## src/rtl/inst_decode_stage.sv

```systemverilog
// MIPS decode stage: decodes Fetch words into fields and controls, held in a 2-entry FIFO.
// Define DECODE_ILLEGAL_TRAP_EN to flag unsupported opcode/funct on the illegal output.

// Generic synchronous FIFO with a clear input; DEPTH must be a power of two.
// Latency: a pushed word is readable on pop_dat the edge after the push.
// Backpressure: none internally; the caller must not push when full or pop when empty.
module sync_fifo #(
    parameter int W     = 8,
    parameter int DEPTH = 2
) (
    input  logic                         clk,
    input  logic                         rst,
    input  logic                         clr,
    input  logic                         push,
    input  logic [W-1:0]                 push_dat,
    input  logic                         pop,
    output logic [W-1:0]                 pop_dat,
    output logic [$clog2(DEPTH+1)-1:0]   count
);
    localparam int AW = $clog2(DEPTH);
    localparam int CW = $clog2(DEPTH+1);

    logic [W-1:0]  mem [DEPTH];
    logic [AW-1:0] wr_ptr;
    logic [AW-1:0] rd_ptr;

    always_ff @(posedge clk) begin
        if (rst || clr) begin
            wr_ptr <= '0;
            rd_ptr <= '0;
            count  <= '0;
        end else begin
            if (push) wr_ptr <= wr_ptr + AW'(1);
            if (pop)  rd_ptr <= rd_ptr + AW'(1);
            count <= count + CW'(push) - CW'(pop);
        end
    end

    always_ff @(posedge clk) begin
        if (push) mem[wr_ptr] <= push_dat;
    end

    assign pop_dat = mem[rd_ptr];
endmodule

// Decodes one instruction per accepted word and queues the decoded entry.
// Latency: 1 cycle from accept into an empty buffer to out_valid.
// Backpressure: in_ready is registered and drops while both entries are occupied.
module inst_decode_stage #(
    parameter int DEPTH  = 2,
    parameter int ADDR_W = 32
) (
    input  logic              Clock,
    input  logic              Reset,
    input  logic              in_valid,
    output logic              in_ready,
    input  logic [31:0]       Instruction,
    input  logic [ADDR_W-1:0] pc_in,
    input  logic              flush,
    output logic              out_valid,
    input  logic              out_ready,
    output logic [ADDR_W-1:0] pc_out,
    output logic [4:0]        rs,
    output logic [4:0]        rt,
    output logic [4:0]        rd,
    output logic [4:0]        shamt,
    output logic [31:0]       imm_ext,
    output logic [25:0]       jump_target,
    output logic              Jump,
    output logic              Branch,
    output logic              RegWrite,
    output logic              RegDst,
    output logic              ALUSrc,
    output logic              MemRead,
    output logic              MemWrite,
    output logic              MemToReg,
    output logic [3:0]        alu_op,
    output logic              illegal
);
    localparam int CW = $clog2(DEPTH+1);

    typedef enum logic [3:0] {
        ALU_ADD = 4'd0,
        ALU_SUB = 4'd1,
        ALU_AND = 4'd2,
        ALU_OR  = 4'd3,
        ALU_SLT = 4'd4,
        ALU_SLL = 4'd5
    } alu_t;

    localparam logic [5:0] OP_RTYPE = 6'h00;
    localparam logic [5:0] OP_J     = 6'h02;
    localparam logic [5:0] OP_BEQ   = 6'h04;
    localparam logic [5:0] OP_ADDI  = 6'h08;
    localparam logic [5:0] OP_ANDI  = 6'h0C;
    localparam logic [5:0] OP_ORI   = 6'h0D;
    localparam logic [5:0] OP_LW    = 6'h23;
    localparam logic [5:0] OP_SW    = 6'h2B;

    localparam logic [5:0] F_SLL = 6'h00;
    localparam logic [5:0] F_ADD = 6'h20;
    localparam logic [5:0] F_SUB = 6'h22;
    localparam logic [5:0] F_AND = 6'h24;
    localparam logic [5:0] F_OR  = 6'h25;
    localparam logic [5:0] F_SLT = 6'h2A;

    typedef struct packed {
        logic [ADDR_W-1:0] pc;
        logic [4:0]        rs;
        logic [4:0]        rt;
        logic [4:0]        rd;
        logic [4:0]        shamt;
        logic [31:0]       imm_ext;
        logic [25:0]       jump_target;
        logic              jump;
        logic              branch;
        logic              reg_write;
        logic              reg_dst;
        logic              alu_src;
        logic              mem_read;
        logic              mem_write;
        logic              mem_to_reg;
        alu_t              alu_op;
`ifdef DECODE_ILLEGAL_TRAP_EN
        logic              illegal;
`endif
    } entry_t;

    logic [5:0]    opcode;
    logic [5:0]    funct;
    entry_t        dec;
    entry_t        head;
    entry_t        shown;
    logic          accept;
    logic          pop;
    logic [CW-1:0] count;
    logic [CW-1:0] cnt_nxt;

    assign opcode = Instruction[31:26];
    assign funct  = Instruction[5:0];

    always_comb begin
        dec             = '0;
        dec.pc          = pc_in;
        dec.rs          = Instruction[25:21];
        dec.rt          = Instruction[20:16];
        dec.rd          = Instruction[15:11];
        dec.shamt       = Instruction[10:6];
        dec.imm_ext     = {{16{Instruction[15]}}, Instruction[15:0]};
        dec.jump_target = Instruction[25:0];
        dec.alu_op      = ALU_ADD;
        case (opcode)
            OP_RTYPE: begin
                dec.reg_write = 1'b1;
                dec.reg_dst   = 1'b1;
                case (funct)
                    F_ADD:   dec.alu_op = ALU_ADD;
                    F_SUB:   dec.alu_op = ALU_SUB;
                    F_AND:   dec.alu_op = ALU_AND;
                    F_OR:    dec.alu_op = ALU_OR;
                    F_SLT:   dec.alu_op = ALU_SLT;
                    F_SLL:   dec.alu_op = ALU_SLL;
                    default: begin
                        dec.reg_write = 1'b0;
                        dec.reg_dst   = 1'b0;
                    end
                endcase
            end
            OP_ADDI: begin
                dec.reg_write = 1'b1;
                dec.alu_src   = 1'b1;
            end
            OP_ANDI: begin
                dec.reg_write = 1'b1;
                dec.alu_src   = 1'b1;
                dec.alu_op    = ALU_AND;
                dec.imm_ext   = {16'h0000, Instruction[15:0]};
            end
            OP_ORI: begin
                dec.reg_write = 1'b1;
                dec.alu_src   = 1'b1;
                dec.alu_op    = ALU_OR;
                dec.imm_ext   = {16'h0000, Instruction[15:0]};
            end
            OP_LW: begin
                dec.reg_write  = 1'b1;
                dec.alu_src    = 1'b1;
                dec.mem_read   = 1'b1;
                dec.mem_to_reg = 1'b1;
            end
            OP_SW: begin
                dec.alu_src   = 1'b1;
                dec.mem_write = 1'b1;
            end
            OP_BEQ: begin
                dec.branch = 1'b1;
                dec.alu_op = ALU_SUB;
            end
            OP_J:    dec.jump = 1'b1;
            default: ;
        endcase
`ifdef DECODE_ILLEGAL_TRAP_EN
        dec.illegal = (opcode == OP_RTYPE)
            ? !(funct inside {F_ADD, F_SUB, F_AND, F_OR, F_SLT, F_SLL})
            : !(opcode inside {OP_J, OP_BEQ, OP_ADDI, OP_ANDI, OP_ORI, OP_LW, OP_SW});
`endif
    end

    // flush outranks both sides of the handshake and drops the same-cycle input
    assign accept  = in_valid && in_ready && !flush;
    assign pop     = out_valid && out_ready && !flush;
    assign cnt_nxt = count + CW'(accept) - CW'(pop);

    sync_fifo #(
        .W     ($bits(entry_t)),
        .DEPTH (DEPTH)
    ) u_fifo (
        .clk      (Clock),
        .rst      (Reset),
        .clr      (flush),
        .push     (accept),
        .push_dat (dec),
        .pop      (pop),
        .pop_dat  (head),
        .count    (count)
    );

    always_ff @(posedge Clock) begin
        if (Reset) begin
            in_ready <= 1'b0;
        end else if (flush) begin
            in_ready <= 1'b1;
        end else begin
            in_ready <= (cnt_nxt < CW'(DEPTH));
        end
    end

    assign out_valid = (count != '0);
    assign shown     = out_valid ? head : '0;

    assign pc_out      = shown.pc;
    assign rs          = shown.rs;
    assign rt          = shown.rt;
    assign rd          = shown.rd;
    assign shamt       = shown.shamt;
    assign imm_ext     = shown.imm_ext;
    assign jump_target = shown.jump_target;
    assign Jump        = shown.jump;
    assign Branch      = shown.branch;
    assign RegWrite    = shown.reg_write;
    assign RegDst      = shown.reg_dst;
    assign ALUSrc      = shown.alu_src;
    assign MemRead     = shown.mem_read;
    assign MemWrite    = shown.mem_write;
    assign MemToReg    = shown.mem_to_reg;
    assign alu_op      = shown.alu_op;

`ifdef DECODE_ILLEGAL_TRAP_EN
    assign illegal = shown.illegal;
`else
    assign illegal = 1'b0;
`endif
endmodule
```

## config.mk

```make
export PLATFORM = ihp-sg13g2
export DESIGN_NAME = inst_decode_stage
export DESIGN_NICKNAME = d
export VERILOG_FILES = /design/src/rtl/inst_decode_stage.sv
export SDC_FILE = /design/constraint.sdc
export NUM_CORES = 1
export LEC_CHECK = 0
export ABC_AREA = 1
export BUFFER_PORTS_ARGS = -buffer_cell sg13g2_buf_1
export CORE_MARGIN = 20
export CORE_UTILIZATION = 57
export CTS_CLUSTER_SIZE = 4
export DETAILED_ROUTE_END_ITERATION = 12
export PLACE_DENSITY = 0.86
export SLEW_MARGIN = 10
export SYNTH_ARGS = -nofsm -noshare
export SYNTH_HDL_FRONTEND = slang
export SYNTH_SLANG_ARGS = --single-unit
export TNS_END_PERCENT = 1
```

## constraint.sdc

```tcl
create_clock -name Clock -period 2.55 [get_ports Clock]
set_input_delay 0.765 -clock Clock [delete_from_list [all_inputs] [get_ports Clock]]
set_output_delay 0.765 -clock Clock [all_outputs]
set_load 0.1 [all_outputs]
```

==> run summary, run 1 <==
Pins Over Slew Limit: 0
RSZ-0062 raised after global routing: no
Starting Density: 58.5%
Fillers: 960
final wirelength: 26500 µm
slowest CP cell: buf_2
CP max stage delay: 0.24 ns
Pleak: 464 nW
worst setup margin: 0.150 ns
pin slew with the least headroom to its limit: 0.436 ns
CTS H-tree lvls: 5
Worst Hold Class: reg2reg
hold buffers post-CTS: 0
width of the die: 191 µm
Setup Fix Bufs, Post-CTS: 0
Post-Place Cells: 1127
setup TNS: 0 ns
tapcell count: 0
wire per inst: 22.2 µm
Worst Path Buf+Inv: 5
Overall Power: 6.79 mW
global-route wire length before repair: 41200 µm
Netlist cell types: 25
Die ar.: 36400 µm²
CTS Sinks: 144
Fin Clk Skew: 0.00644 ns
Clock Tree Root: buf_8
Die Span Y: 191 µm
Final Hold Vio Count: 0
total gr overflow: 0
Cells after Synth: 819
sequential cell area fraction in the yosys report: 54.4%
synthesized cell area: 13000 µm²
Worst Path Required: 1.79 ns
total number of vias: 6111
n_diodes: 0
worst hold slack: 0.299 ns
delay-heaviest family, CP: buffers and inverters
critical path cell sequence: nor2_1, inv_1, buf_2, buf_2, buf_2, o21ai_1, a21oi_1, buf_2
P&R area growth vs syn: 28.9%
pin count of the biggest net entering global routing: 17
Highest Clock Rate: 0.417 GHz
sequential power share: 51.7%
GRT Overall Usage: 9.82%
Site Rows: 39
DR pass1 iterations: 5
DRC: 0
Final setup viols: 0
final net count: 1247
clock power share: 39.8%
post-cts resize count: 0
Worst VDD drop: 0.00495 V
share of layout cells above drive strength 1: 13.9%
max-capacitance violation count: 0
Worst setup SP type: flip-flop
DP Wirelength: 20100 µm
fin cells: 1192
Gate power share: 8.4%
Max transition margin: 82.6%
Reg clk slew, reported paths: 0.02 ns
Syn. warnings: 1
TritonCTS clock tree: done
dpl cell area: 15100 µm²
Pwr Density: 406 nW/µm²
max-fanout violation count: 1
cell-internal power: 5.47 mW
CP Class: reg2out
min cycle time layout: 2.40 ns
Crit. End Element: output pin
Max clock buf depth: 3
worst skew pair latency: 0.37 ns
initial antenna violation count: 0
fin area: 16700 µm²
post-synthesis register bit count: 144
Core Area: 22100 µm²
# IOs: 194
Detailed Route Iter0 Violations: 383
Psw: 1.31 mW
post-route ant nets: 0
Inserted Clock Buffers: 49
switch share: 19.3%
CP arrival: 1.64 ns
vias in the first global route: 6178
crit share post-route: 94.1%
routability congestion estimate: 0.537
fin util: 75.4%
vias per cell: 5.13
dpl ws: 0.546 ns
failing checks: max-fanout violations
Mean Syn Cell Area: 15.8 µm²
crit-path max FO: 8
status: finished with violations
CP most frequent cell: buf_2
IO buf count: 191
[path summary, 6_finish.rpt]
kind / from / endpoint / slack [ns] / cells past startpoint
max: u_fifo.count[0] / pc_out[2] / 0.15 / 8
min: u_fifo.mem[1][10] / u_fifo.mem[1][10] / 0.30 / 2
max reg2reg: in_ready / u_fifo.mem[0][106] / 1.24 / 7
min reg2reg: u_fifo.mem[1][10] / u_fifo.mem[1][10] / 0.30 / 2
[kinds of logic after synthesis]
logic type | count (synthesis) | synth area share [%]
mux | 29 | 4.06
flops | 144 | 54.4
buf+inv | 223 | 13.7
xor+xnor | 3 | 0.336
compound gates | 247 | 17.3
simple gates | 171 | 10.0
other cells | 2 | 0.112
[cell type report]
cell class                 instances  area [µm²]  area share, %
inverter                         119         651           3.90
timing repair buffer             268        2230           13.4
sequential                       144        7050           42.2
clock inverter                    16        87.1          0.521
multi-input combinational        450        4120           24.6
clock buffer                      49        1500           9.01
tie                              146        1060           6.34
[power by group through the flow]
stage | combinational, mW | sequential, mW | clock (mW)
6_report | 0.572 | 3.51 | 2.70
5_1_grt | 0.631 | 3.53 | 2.84
4_1_cts | 0.569 | 3.51 | 2.72
3_5_place_dp | 0.559 | 3.53 | 0
3_3_place_gp | 0.541 | 3.52 | 0
2_1_floorplan | 0.444 | 3.50 | 0
[Yosys cell counts (all sizes together)]
cell / count / area share [%]
nor4: 1 / 0.084
tielo: 1 / 0.056
a22oi: 2 / 0.17
nor3: 4 / 0.34
o21ai: 133 / 9.3
nand3: 10 / 0.70
nor2b: 1 / 0.070
nand2b: 1 / 0.070
nor2: 64 / 3.7
mux2: 29 / 4.1
nand2: 90 / 5.1
a21oi: 112 / 7.8
tiehi: 1 / 0.056
xnor2: 3 / 0.34
inv: 119 / 5.0
dfrbpq: 144 / 54
buf: 104 / 8.7
[routing by layer]
metal	wire [µm]	global-route usage, %
Metal2	15000	27.1
Metal4	717	0
Metal3	10700	13.8
Metal5	0	0
[sequential cells by signal (all words and copies together) (netlist names), named ones only]
signal and cells:
u_fifo.rd_ptr 1, u_fifo.wr_ptr 1, in_ready 1, u_fifo.mem 138, u_fifo.count 2
[layout by cell type, fill, tap and decap left out]
cell type,count
mux2_1,29
buf_4,16
xnor2_1,3
tiehi,144
tielo,2
nand2_2,1
a21oi_1,111
buf_8,33
inv_2,2
nor3_1,3
o21ai_1,133
dfrbpq_1,144
nor4_1,1
inv_1,133
nand2b_1,1
a22oi_1,2
a21oi_2,1
buf_1,159
nand3_1,10
nor2b_1,1
nor2_1,61
nor3_2,1
nor2_2,3
nand2_1,89
buf_2,93
buf_16,16
[worst min-delay path: cells and delay by family, from the launching register on]
kind | cells | cell delay [ns]
DFF | 1 | 0.16
AOI/OAI and AO/OA | 1 | 0.06
buffers and inverters | 1 | 0.04
Note: power is estimated with default switching activity, not from simulation.
==> inputs of run 2 (changes only) <==
- BUFFER_PORTS_ARGS: -buffer_cell sg13g2_buf_1 -> unset
- CTS_CLUSTER_DIAMETER: unset -> 30
- DONT_BUFFER_PORTS: unset -> 1
- PLACE_DENSITY: 0.86 -> 0.76
==> run 2 against run 1 <==
  * Largest cell class unchanged
  * Cell area is 3.6% lower
  * The run still ends with max-fanout violations unresolved
  * Critical path depth is 1 lower
  * Setup slack better by 0.0037 ns
==> run summary, run 2 (synthesis gave the netlist of run 1 again) <==
status: finished with violations
failing checks: max-fanout violations
Setup Fix Bufs, Post-CTS: 0
Core Area: 22100 µm²
Metal3 usage: 13.8%
vias per cell: 5.19
crit-path max FO: 8
fin area: 16100 µm²
wire per inst: 22.8 µm
RSZ-0062 raised after global routing: no
CTS Sinks: 144
dpl ws: 0.516 ns
Pwr Density: 418 nW/µm²
P&R area growth vs syn: 24.3%
Detailed Route Iter0 Violations: 349
max-capacitance violation count: 0
GRT Overall Usage: 9.15%
most used routing layer: Metal2
Fillers: 987
Overall Power: 6.74 mW
routability congestion estimate: 0.538
initial antenna violation count: 0
total gr overflow: 0
cell-internal power: 5.46 mW
worst setup margin: 0.153 ns
vias in the first global route: 5712
TritonCTS clock tree: done
Max transition margin: 80.9%
Worst Hold Class: reg2reg
top flop regs: u_fifo.mem x138, u_fifo.count x2
DRC: 0
pin count of the biggest net entering global routing: 17
Starting Density: 58.5%
fin util: 72.7%
Worst setup SP type: flip-flop
DR pass1 iterations: 5
Reg with most FFs: u_fifo.mem
Pins Over Slew Limit: 0
Worst Path Required: 1.79 ns
register area: 7050 µm²
Psw: 1.28 mW
CP Class: reg2out
n_diodes: 0
crit share post-route: 94.0%
clock power share: 40.0%
Gate power share: 7.9%
total number of vias: 5585
max reg flops: 138
share of layout cells above drive strength 1: 13.2%
Site Rows: 39
sequential power share: 52.1%
Final Hold Vio Count: 0
# IOs: 194
final net count: 1131
Fin Clk Skew: 0.00527 ns
pin slew with the least headroom to its limit: 0.480 ns
DP Wirelength: 18700 µm
width of the die: 191 µm
reg2reg setup slack: 1.14 ns
Worst VDD drop: 0.00651 V
hold buffers post-CTS: 0
max-fanout violation count: 1
area of the multi-input gates: 4170 µm²
Die ar.: 36400 µm²
Crit. End Element: output pin
fin cells: 1076
Highest Clock Rate: 0.417 GHz
switch share: 19.0%
CTS H-tree lvls: 5
global-route wire length before repair: 38100 µm
Post-Place Cells: 1011
dpl cell area: 14500 µm²
Inserted Clock Buffers: 49
IO buf count: 0
Reg clk slew, reported paths: 0.03 ns
Pleak: 499 nW
min cycle time layout: 2.40 ns
worst skew pair latency: 0.37 ns
Max clock buf depth: 3
Clock Tree Root: buf_8
post-route ant nets: 0
Metal2 usage: 23.9%
Die Span Y: 191 µm
most frequent cells in the layout: dfrbpq_1, tiehi, inv_1, o21ai_1, a21oi_1
CP arrival: 1.63 ns
GRT Metal4 Usage: 0.160%
Final setup viols: 0
tapcell count: 0
final wirelength: 24600 µm
## run 2: layout make-up
| cell class | instances | share of cell area, % |
|---|---|---|
| sequential | 144 | 43.8 |
| inverter | 119 | 4.04 |
| tie | 146 | 6.58 |
| clock inverter | 16 | 0.541 |
| timing repair buffer | 152 | 9.82 |
| clock buffer | 49 | 9.34 |
| multi-input combinational | 450 | 25.9 |
## run 2: per-stage QoR
step / hold WS [ns] / setup TNS [ns]
finish: 0.294 / 0
global route: 0.318 / 0
CTS: 0.292 / 0
detailed placement: 0.284 / 0
global placement: 0.288 / 0
floorplan: 0.269 / -4.72
## run 2: timing repair
item | in CTS | in global routing
endpoints found under the hold margin | 0 | 0
resized for setup | 0 | 1
setup endpoints to repair | 0 | 2
## run 2: path summary, 6_finish.rpt
kind | from | to | depth (start not counted)
min reg2reg | u_fifo.mem[1][0] | u_fifo.mem[1][0] | 2
max | flip-flop | pc_out[27] | 7
min | u_fifo.mem[1][0] | u_fifo.mem[1][0] | 2
max reg2reg | in_ready | u_fifo.mem[0][116] | 8
## run 2: worst max-delay path, cell delays in order, from the launching register on
cell and delay [ns]:
dfrbpq_1 0.23, buf_2 0.17, buf_2 0.15, buf_1 0.18, buf_2 0.13, o21ai_1 0.08
a21oi_1 0.09, buf_2 0.23
## run 2: layer usage
metal | vias to the layer above | part of all wire [%] | wire, µm
Metal3 | 68 | 43 | 10600
Metal1 | 3053 | - | -
Metal2 | 2464 | 55 | 13600
Metal5 | - | 0 | 0
Metal4 | 0 | 1.6 | 405
## run 2: power by group through the flow
| stage | registers, mW | clock network, mW | logic, mW |
|---|---|---|---|
| floorplan | 3.50 | 0 | 0.444 |
| global placement | 3.52 | 0 | 0.507 |
| detailed placement | 3.53 | 0 | 0.523 |
| CTS | 3.51 | 2.72 | 0.532 |
| global route | 3.53 | 2.83 | 0.588 |
| finish | 3.51 | 2.70 | 0.532 |
==> inputs of run 3 (changes only) <==
- CORE_UTILIZATION: 57 -> 45
- PLACE_DENSITY: 0.76 -> unset
==> run 3 against run 2 <==
  * The run still ends with max-fanout violations unresolved
  * Via count fell by 1.5%
  * First-iteration DRC count fell by 44%
  * Clock skew rose by 0.0031 ns
  * Die area rose by 21%
  * Sequential power barely moved
  * Flip-flop and latch count did not move
  * Combinational power fell by 0.9%
  * Critical path depth fell by 1
  * Critical path type unchanged
  * Largest cell class unchanged
==> run summary, run 3 (synthesis gave the netlist of run 1 again) <==
CP arrival: 1.57 ns
n_diodes: 0
Clock Tree Root: buf_8
switch share: 18.5%
clock power share: 39.8%
RR Endpoint: u_fifo.mem[1][101]
crit-path max FO: 8
total number of vias: 5504
sink of the worst hold path: u_fifo.mem[0][5]
Pins Over Slew Limit: 0
top flop regs: u_fifo.mem x138, u_fifo.count x2
Fin Clk Skew: 0.00842 ns
P&R area growth vs syn: 25.9%
total gr overflow: 0
cell-internal power: 5.46 mW
Pwr Density: 411 nW/µm²
crit share post-route: 91.4%
global-route wire length before repair: 37700 µm
CTS Sinks: 144
min cycle time layout: 2.33 ns
share of layout cells above drive strength 1: 13.9%
Die ar.: 44000 µm²
reg2reg setup slack: 0.77 ns
Reg clk slew, reported paths: 0.03 ns
vias in the first global route: 5812
launching point of the worst reg2reg path: in_ready
DP Wirelength: 18800 µm
# IOs: 194
vias per cell: 5.11
Psw: 1.24 mW
max-fanout violation count: 1
TritonCTS clock tree: done
pin count of the biggest net entering global routing: 17
Site Rows: 44
most frequent cells in the layout: dfrbpq_1, tiehi, inv_1, o21ai_1, a21oi_1
Crit. End Element: output pin
fin area: 16300 µm²
width of the die: 210 µm
worst hold slack: 0.294 ns
worst skew pair latency: 0.37 ns
routability congestion estimate: 0.555
CTS H-tree lvls: 5
Fillers: 1547
initial antenna violation count: 0
DR pass1 iterations: 4
failing checks: max-fanout violations
Max transition margin: 82.1%
IO buf count: 0
max-capacitance violation count: 0
CP Class: reg2out
Worst Path Required: 1.79 ns
max reg flops: 138
Pleak: 852 nW
status: finished with violations
Max clock buf depth: 3
Cells on Worst Hold Path: 2
sequential power share: 52.3%
Setup Fix Bufs, Post-CTS: 0
dpl cell area: 14700 µm²
tapcell count: 0
Starting Density: 46.0%
final net count: 1133
Detailed Route Iter0 Violations: 196
Worst Min Path Start: u_fifo.mem[0][5]
Worst VDD drop: 0.00979 V
register area: 7050 µm²
GRT Overall Usage: 7.44%
Die Span Y: 210 µm
final wirelength: 24000 µm
Worst setup SP type: flip-flop
Highest Clock Rate: 0.429 GHz
Final Hold Vio Count: 0
worst reg2reg path depth: 7
Core Area: 28200 µm²
Gate power share: 7.9%
Final setup viols: 0
pin slew with the least headroom to its limit: 0.448 ns
DRC: 0
Inserted Clock Buffers: 49
post-route ant nets: 0
Worst Hold Class: reg2reg
area of the multi-input gates: 4170 µm²
RSZ-0062 raised after global routing: no
wire per inst: 22.3 µm
Reg with most FFs: u_fifo.mem
-- run 3: cell count changes in the layout (fill, tap and decap cells not counted), sizes merged --
cell / previous run / this run
buf: 201 / 203
-- run 3: how the worst max path moves through the flow --
stage / end / depth (start not counted) / slack (ns) / startpoint
after global routing: jump_target[20] / 7 / 0.04 / u_fifo.count[0]
after detailed placement: jump_target[11] / 7 / 0.47 / u_fifo.count[0]
after floorplan: jump_target[11] / 6 / -0.22 / u_fifo.count[0]
final: pc_out[26] / 6 / 0.22 / flip-flop
after CTS: shamt[1] / 7 / 0.07 / u_fifo.count[0]
after global placement: jump_target[8] / 7 / 0.50 / u_fifo.count[0]
-- run 3: timing repair --
item                                    4_1_cts  5_1_grt
resized for setup                             0        3
endpoints found under the setup margin        0       15
hold buffers                                  0        0
-- run 3: critical path, cell delays in order (launching register included) --
cell and delay [ns]:
dfrbpq_1 0.25, buf_2 0.16, buf_1 0.18, buf_1 0.20, o21ai_1 0.10, a21oi_1 0.08
buf_2 0.23
-- run 3: area by class of cell --
| class | instances | share of cell area [%] |
|---|---|---|
| Clock inverter | 16 | 0.534 |
| Timing Repair Buffer | 154 | 11.0 |
| Tie cell | 146 | 6.49 |
| Inverter | 119 | 3.99 |
| Clock buffer | 49 | 9.22 |
| Sequential cell | 144 | 43.2 |
| Multi-Input combinational cell | 450 | 25.5 |
-- run 3: power by group through the flow --
stage / Sequential (mW) / Combinational (mW) / Clock (mW)
after floorplan: 3.50 / 0.444 / 0
after global placement: 3.52 / 0.512 / 0
after detailed placement: 3.53 / 0.523 / 0
after CTS: 3.51 / 0.529 / 2.72
after global routing: 3.53 / 0.584 / 2.84
final: 3.51 / 0.527 / 2.67
-- run 3: stage by stage --
step	worst slack [ns]	total power, mW	std cells	setup TNS (ns)	utilization [%]
after floorplan	-0.223	3.94	963	-4.72	-
after global placement	0.504	4.03	1013	0	52.2
after detailed placement	0.471	4.05	1013	0	52.2
after CTS	0.0724	6.76	1078	0	57.9
after global routing	0.0404	6.95	1078	0	57.9
final	0.218	6.71	1078	0	57.9
-- run 3: metal layers --
layer / routed length [µm] / global-route usage (%)
Metal4: 252 / 0.0100
Metal3: 11200 / 12.7
Metal5: 0 / 0
Metal2: 12500 / 17.6
